File: src/rtl/gfx256_fragment.sv
// Fragment stage: optional clamped texel fetch from a 256-bit texture memory,
// color-key discard, and hand-off of the surviving pixel to the blender.
module gfx256_fragment #(
    parameter int point_width = 16
) (
    input  logic                   clk_i,
    input  logic                   rst_i,
    input  logic                   texture_enable_i,
    input  logic                   colorkey_enable_i,
    input  logic [31:0]            colorkey_i,
    input  logic [1:0]             color_depth_i,
    input  logic [31:0]            tex0_base_i,
    input  logic [point_width-1:0] tex0_size_x_i,
    input  logic [point_width-1:0] tex0_size_y_i,
    input  logic [point_width-1:0] pixel_x_i,
    input  logic [point_width-1:0] pixel_y_i,
    input  logic [point_width-1:0] pixel_z_i,
    input  logic [point_width-1:0] u_i,
    input  logic [point_width-1:0] v_i,
    input  logic [7:0]             a_i,
    input  logic [31:0]            color_i,
    input  logic                   write_i,
    output logic                   ack_o,
    output logic [31:0]            texture_addr_o,
    output logic                   texture_request_o,
    input  logic                   texture_ack_i,
    input  logic [255:0]           texture_data_i,
    input  logic                   wbm_busy_i,
    output logic [point_width-1:0] pixel_x_o,
    output logic [point_width-1:0] pixel_y_o,
    output logic [point_width-1:0] pixel_z_o,
    output logic [7:0]             a_o,
    output logic [31:0]            color_o,
    output logic                   write_o,
    input  logic                   ack_i
);

    localparam logic [2:0] IDLE     = 3'd0;
    localparam logic [2:0] ADDR1    = 3'd1;
    localparam logic [2:0] ADDR2    = 3'd2;
    localparam logic [2:0] TEX_WAIT = 3'd3;
    localparam logic [2:0] WRITE    = 3'd4;

    logic [2:0]             state;
    logic [point_width-1:0] u_q;
    logic [point_width-1:0] v_q;
    logic [point_width-1:0] sx_q;
    logic [point_width-1:0] sy_q;
    logic [31:0]            base_q;
    logic [1:0]             depth_q;
    logic                   cke_q;
    logic [31:0]            key_q;
    logic [31:0]            idx_q;
    logic [4:0]             lane_q;

    logic [point_width-1:0] sx_m1;
    logic [point_width-1:0] sy_m1;
    logic [point_width-1:0] uc;
    logic [point_width-1:0] vc;
    logic [31:0]            idx_n;
    logic [31:0]            boff;
    logic [255:0]           shifted;
    logic [31:0]            texel;
    logic [31:0]            key_m;

    always_comb begin
        sx_m1 = sx_q - 1'b1;
        sy_m1 = sy_q - 1'b1;
        uc    = (u_q > sx_m1) ? sx_m1 : u_q;
        vc    = (v_q > sy_m1) ? sy_m1 : v_q;
        idx_n = 32'(vc) * 32'(sx_q) + 32'(uc);
    end

    // Byte offset scales with bytes per texel; depth 11 behaves as 32bpp.
    always_comb begin
        case (depth_q)
            2'b00:   boff = idx_q;
            2'b01:   boff = {idx_q[30:0], 1'b0};
            default: boff = {idx_q[29:0], 2'b00};
        endcase
    end

    always_comb begin
        shifted = texture_data_i >> {lane_q, 3'b000};
        case (depth_q)
            2'b00: begin
                texel = {24'd0, shifted[7:0]};
                key_m = {24'd0, key_q[7:0]};
            end
            2'b01: begin
                texel = {16'd0, shifted[15:0]};
                key_m = {16'd0, key_q[15:0]};
            end
            default: begin
                texel = shifted[31:0];
                key_m = key_q;
            end
        endcase
    end

    always_ff @(posedge clk_i) begin
        if (rst_i) begin
            state             <= IDLE;
            ack_o             <= 1'b0;
            write_o           <= 1'b0;
            texture_request_o <= 1'b0;
            texture_addr_o    <= '0;
            pixel_x_o         <= '0;
            pixel_y_o         <= '0;
            pixel_z_o         <= '0;
            a_o               <= '0;
            color_o           <= '0;
            u_q               <= '0;
            v_q               <= '0;
            sx_q              <= '0;
            sy_q              <= '0;
            base_q            <= '0;
            depth_q           <= '0;
            cke_q             <= 1'b0;
            key_q             <= '0;
            idx_q             <= '0;
            lane_q            <= '0;
        end else begin
            ack_o   <= 1'b0;
            write_o <= 1'b0;
            case (state)
                IDLE: begin
                    if (write_i) begin
                        pixel_x_o <= pixel_x_i;
                        pixel_y_o <= pixel_y_i;
                        pixel_z_o <= pixel_z_i;
                        a_o       <= a_i;
                        u_q       <= u_i;
                        v_q       <= v_i;
                        sx_q      <= tex0_size_x_i;
                        sy_q      <= tex0_size_y_i;
                        base_q    <= tex0_base_i;
                        depth_q   <= color_depth_i;
                        cke_q     <= colorkey_enable_i;
                        key_q     <= colorkey_i;
                        if (texture_enable_i) begin
                            state <= ADDR1;
                        end else begin
                            color_o <= color_i;
                            write_o <= 1'b1;
                            state   <= WRITE;
                        end
                    end
                end
                ADDR1: begin
                    idx_q <= idx_n;
                    state <= ADDR2;
                end
                ADDR2: begin
                    texture_addr_o <= base_q + {boff[31:5], 5'b00000};
                    lane_q         <= boff[4:0];
                    state          <= TEX_WAIT;
                end
                TEX_WAIT: begin
                    // Busy only gates raising the request, never withdraws it.
                    if (!texture_request_o) begin
                        if (!wbm_busy_i) texture_request_o <= 1'b1;
                    end else if (texture_ack_i) begin
                        texture_request_o <= 1'b0;
                        if (cke_q && texel == key_m) begin
                            ack_o <= 1'b1;
                            state <= IDLE;
                        end else begin
                            color_o <= texel;
                            write_o <= 1'b1;
                            state   <= WRITE;
                        end
                    end
                end
                WRITE: begin
                    if (ack_i) begin
                        ack_o <= 1'b1;
                        state <= IDLE;
                    end
                end
                default: state <= IDLE;
            endcase
        end
    end

endmodule

File: config.mk
export PLATFORM = asap7
export DESIGN_NAME = gfx256_fragment
export DESIGN_NICKNAME = d
export VERILOG_FILES = /design/src/rtl/gfx256_fragment.sv
export SDC_FILE = /design/constraint.sdc
export NUM_CORES = 2
export LEC_CHECK = 0
export BUFFER_PORTS_ARGS = -buffer_cell BUFx2_ASAP7_75t_R
export CAP_MARGIN = 10
export CORE_MARGIN = 2
export CORE_UTILIZATION = 45
export CORNER = WC
export CTS_CLUSTER_DIAMETER = 40
export DETAILED_ROUTE_END_ITERATION = 10
export GPL_TIMING_DRIVEN = 0
export HOLD_SLACK_MARGIN = 5.0
export MAX_ROUTING_LAYER = M5
export PLACE_DENSITY = 0.77
export SKIP_LAST_GASP = 1
export SYNTH_ARGS = -nofsm -noshare
export SYNTH_HDL_FRONTEND = slang
export SYNTH_SLANG_ARGS = --single-unit
File: constraint.sdc
# times in ps, capacitances in fF
create_clock -name clk_i -period 3080 [get_ports clk_i]
set_input_delay 308 -clock clk_i [delete_from_list [all_inputs] [get_ports clk_i]]
set_output_delay 308 -clock clk_i [all_outputs]
set_load 1 [all_outputs]
==> metrics.md <==
| Metric | Value |
|---|---|
| Outcome | `finished, final reports clean` |
| Post-placement cell area | `roughly 570 sq um` |
| Maximum clock path buffer count | `3` |
| Seq. cell area | `around 86 sq um` |
| Mean instance size in the synthesized netlist | `0.109 sq um` |
| Worst setup path category | `reg -> reg` |
| Cell types with the largest area share after synthesis | `DFFHQNx1_ASAP7_75t_R 16%, OA211x2_ASAP7_75t_R 12%, BUFx2_ASAP7_75t_R 8.9%, FAx1_ASAP7_75t_R 8.4%, AO21x1_ASAP7_75t_R 8.1%` |
| Final Hold Viols | `0` |
| Maximum number of pins on one net before global-route repair | `22` |
| Chip height | `38.0 microns` |
| Worst slew slack as a fraction of its limit | `0.268` |
| Total routed wirelength | `21100 microns` |
| Total of cells resized after clock tree synthesis | `0` |
| Syn Inst Count | `roughly 4800` |
| Number of remaining DRC errors | `0` |
| CTS root buffer | `BUFx8_ASAP7_75t_R` |
| Seq/Total Area, Yosys | `0.165` |
| Drt wl/cell | `3.68 microns` |
| Top Ports | `a little over 600` |
| Yosys cell types | `43` |
| Cell area after layout | `roughly 580 sq um` |
| Die area | `between 1000 and 1500 sq um` |
| TritonCTS clock tree | `built` |
| Destination of the worst register-to-register timing path | `idx_q[31]$_SDFFE_PP0P_` |
| Antenna-violating nets left | `0` |
| Via count | `~50000` |
| Die Width | `38.0 microns` |
| Number of buffer and inverter instances along the worst setup path | `7` |
| Final setup violating endpoints | `0` |
| Ant diodes | `0` |
| First drt pass iteration count | `5` |
| Vias in the first global route | `~43000` |
| Number of buffers inserted during clock tree synthesis | `21` |
| Max-slew violation count | `0` |
| Count of standard-cell rows | `approximately 130` |
| Final HPWL from detailed placement | `16800 microns` |
| Unrepaired setup endpoints after global routing | `no` |
| H-tree depth | `1` |
| Launch point of the worst reg-to-reg path | `sy_q[3]$_SDFFE_PP0P_` |
| Share of final-layout standard cells stronger than drive strength 1 | `0.499` |
| Global-route wire length before repair | `approximately 28000 microns` |
| Per-cell via count in the routed design | `8.80` |
| Worst hold-check path type | `reg -> reg` |
| Cell mode on critical path | `BUFx2_ASAP7_75t_R` |
| Initial standard-cell utilization of the core | `0.454` |
| Post CTS Setup Buffer Count | `0` |
| Most used cells in the layout excluding fill and tap cells | `1237 x BUFx2_ASAP7_75t_R, 634 x INVx1_ASAP7_75t_R, 543 x OA211x2_ASAP7_75t_R` |
| Signed area change from the synthesized netlist to the final layout | `12.0%` |
| Drt initial violations | `approximately 1800` |
| Peak ir drop on the vdd network | `between 0.002 and 0.003 V` |
| Length in cells of the worst reg-to-reg path | `43` |
| Worst-case setup slack after placement | `around 670 ps` |
| Share of flip-flops with an asynchronous set or reset after synthesis | `0` |
| Final period util | `0.790` |
| Area leader, netlist | `DFFHQNx1_ASAP7_75t_R` |
| Reg-to-reg slack, setup | `approximately 650 ps` |
| Startpoint of the most critical hold path | `color_o[11]$_SDFFE_PP0P_` |
| Largest clock skew in the final design | `16.7 ps` |
| Delay of the slowest critical-path stage | `~160 ps` |
| Count of hold-fix buffers inserted at cts | `0` |
| Startpoint class of the critical path | `flop` |
| Final-stage net count | `slightly above 6000` |
| Clock slew at the register clock pins of the worst setup and hold paths | `between 20 and 25 ps` |
| Static leakage power | `approximately 7200 nW` |
| Count of input and output buffers | `603` |
| Worst Path Required | `approximately 3200 ps` |
| Final setup margin | `between 600 and 700 ps` |
| CORE AREA | `about 1100 sq um` |
| Ys flop type | `DFFHQNx1_ASAP7_75t_R` |
| Net Count, Synth | `5466` |
| Slowest cell on the critical path | `FAx1_ASAP7_75t_R` |
| CP max FO | `10` |
| Fill cells | `a little over 6000` |
| Final setup TNS | `0 ps` |
| Worst Setup SP | `sy_q[3]$_SDFFE_PP0P_` |
| Post-synth design cell area | `around 520 sq um` |
| Endpoint type of the worst setup path | `flop` |
| Timing endpoint of the critical path | `idx_q[31]$_SDFFE_PP0P_` |
| Sink count of the clock tree | `approximately 290` |
| Leading cell type in the layout, fill and taps excluded | `BUFx2_ASAP7_75t_R` |
| Number of synthesis warnings | `1` |
| Clock latency on the worst-skew pair | `roughly 140 ps` |
| Final Wtd Congestion | `~0.9` |
| Register bit total from synthesis | `just under 300` |
| Number of violations of the max-capacitance limit | `0` |
| Area of the multi-input gates | `about 360 sq um` |
| Tmin final | `roughly 2400 ps` |
| Achievable clock frequency | `411 MHz` |
| Family with the most delay on the worst path | `compound AO/OA/AOI/OAI gates` |
| Count of cell instances traversed by the critical path | `43` |
| Transition at the pin with the smallest max-transition slack | `234 ps` |
| Share of the synthesized area in the top cell type | `0.165` |
| Pwr dens | `approximately 2400 nW/um^2` |
| Total global routing track utilization | `0.215` |
| Arrival @ worst endpoint | `between 2000 and 3000 ps` |
| Overflow after GRT | `0` |
==> synth_stat cells (17+ instances only) <==
cell / n
OA21x2_ASAP7_75t_R: 113
FAx1_ASAP7_75t_R: 213
AO21x1_ASAP7_75t_R: 480
XNOR2x2_ASAP7_75t_R: 164
INVx1_ASAP7_75t_R: 634
OR4x1_ASAP7_75t_R: 17
AOI21x1_ASAP7_75t_R: 71
AO221x1_ASAP7_75t_R: 70
BUFx2_ASAP7_75t_R: 632
MAJx2_ASAP7_75t_R: 64
OR2x2_ASAP7_75t_R: 184
AND4x1_ASAP7_75t_R: 21
AND2x2_ASAP7_75t_R: 255
OA22x2_ASAP7_75t_R: 18
AO32x1_ASAP7_75t_R: 19
DFFHQNx1_ASAP7_75t_R: 294
OA211x2_ASAP7_75t_R: 543
AOI211x1_ASAP7_75t_R: 33
XOR2x2_ASAP7_75t_R: 65
NOR2x1_ASAP7_75t_R: 247
OR3x1_ASAP7_75t_R: 116
NAND2x1_ASAP7_75t_R: 357
OAI21x1_ASAP7_75t_R: 30
AND3x1_ASAP7_75t_R: 56
==> per-stage QoR <==
stage / total power [mW] / util / hold WS [ps] / cells
floorplan: 1.17 / - / 82.5 / 4771
global placement: 1.31 / 0.500 / 85.3 / 5687
detailed placement: 1.32 / 0.500 / 85.8 / 5687
CTS: 1.40 / 0.508 / 87.1 / 5725
global route: 1.46 / 0.508 / 89.4 / 5725
finish: 1.41 / 0.508 / 86.4 / 5725
==> flip-flops by register name, summed over array words and instances (netlist names), 32 cells and up <==
signal          flops
base_q             32
texture_addr_o     32
color_o            32
idx_q              32
key_q              32
==> worst register-to-register path, delay by kind of cell, from the launching register on <==
kind                       cells  stage delay (ps)
xor gates and xnor gates       3              188
and+or+nand+nor               14              588
buffers and inverters          7              378
AOI/OAI and AO/OA             14              664
adders and majority gates      5              466
DFF                            1              122
==> per-layer routing <==
layer	GRT usage	part of all wire	wire [microns]
M6	-	0	0
M5	0.0691	0.084	1780
M4	0.0998	0.20	4300
M3	0.318	0.43	9150
M7	-	0	0
M2	0.327	0.28	5860
==> report_power, final <==
part | internal [mW] | total [mW] | switching (mW)
combinational | 0.565 | 1.19 | 0.618
sequential | 0.125 | 0.141 | 0.0154
clock | 0.0413 | 0.0787 | 0.0372
==> logic make-up (layout without fill, tap and decap cells) <==
family	Yosys count	count (layout)	synth area share
AND/OR/NAND/NOR	1278	1278	0.220
XOR/XNOR	233	233	0.0720
flip-flops	294	294	0.165
AO/OA/AOI/OAI	1415	1415	0.300
buffers and inverters	1274	1915	0.144
adder cells (fa/ha/maj)	277	277	0.0998
==> layout make-up <==
| class | instances | share of cell area |
|---|---|---|
| Tap cell | 313 | 0.0157 |
| Clock inverter | 8 | 0.00298 |
| Sequential cell | 294 | 0.147 |
| Multi-Input combinational cell | 3203 | 0.617 |
| Timing Repair Buffer | 603 | 0.0755 |
| Clock buffer | 30 | 0.0129 |
| Inverter | 634 | 0.0477 |
| Buffer | 640 | 0.0807 |
==> how the worst min path moves through the flow <==
stage / endpoint / slack [ps] / cells past startpoint
after floorplan: color_o[10]$_SDFFE_PP0P_ / 82 / 1
after global placement: color_o[11]$_SDFFE_PP0P_ / 85 / 1
after detailed placement: color_o[8]$_SDFFE_PP0P_ / 86 / 1
after CTS: color_o[15]$_SDFFE_PP0P_ / 87 / 1
after global routing: color_o[9]$_SDFFE_PP0P_ / 89 / 1
final: color_o[11]$_SDFFE_PP0P_ / 86 / 1
Power figures use the tool's default switching activity.
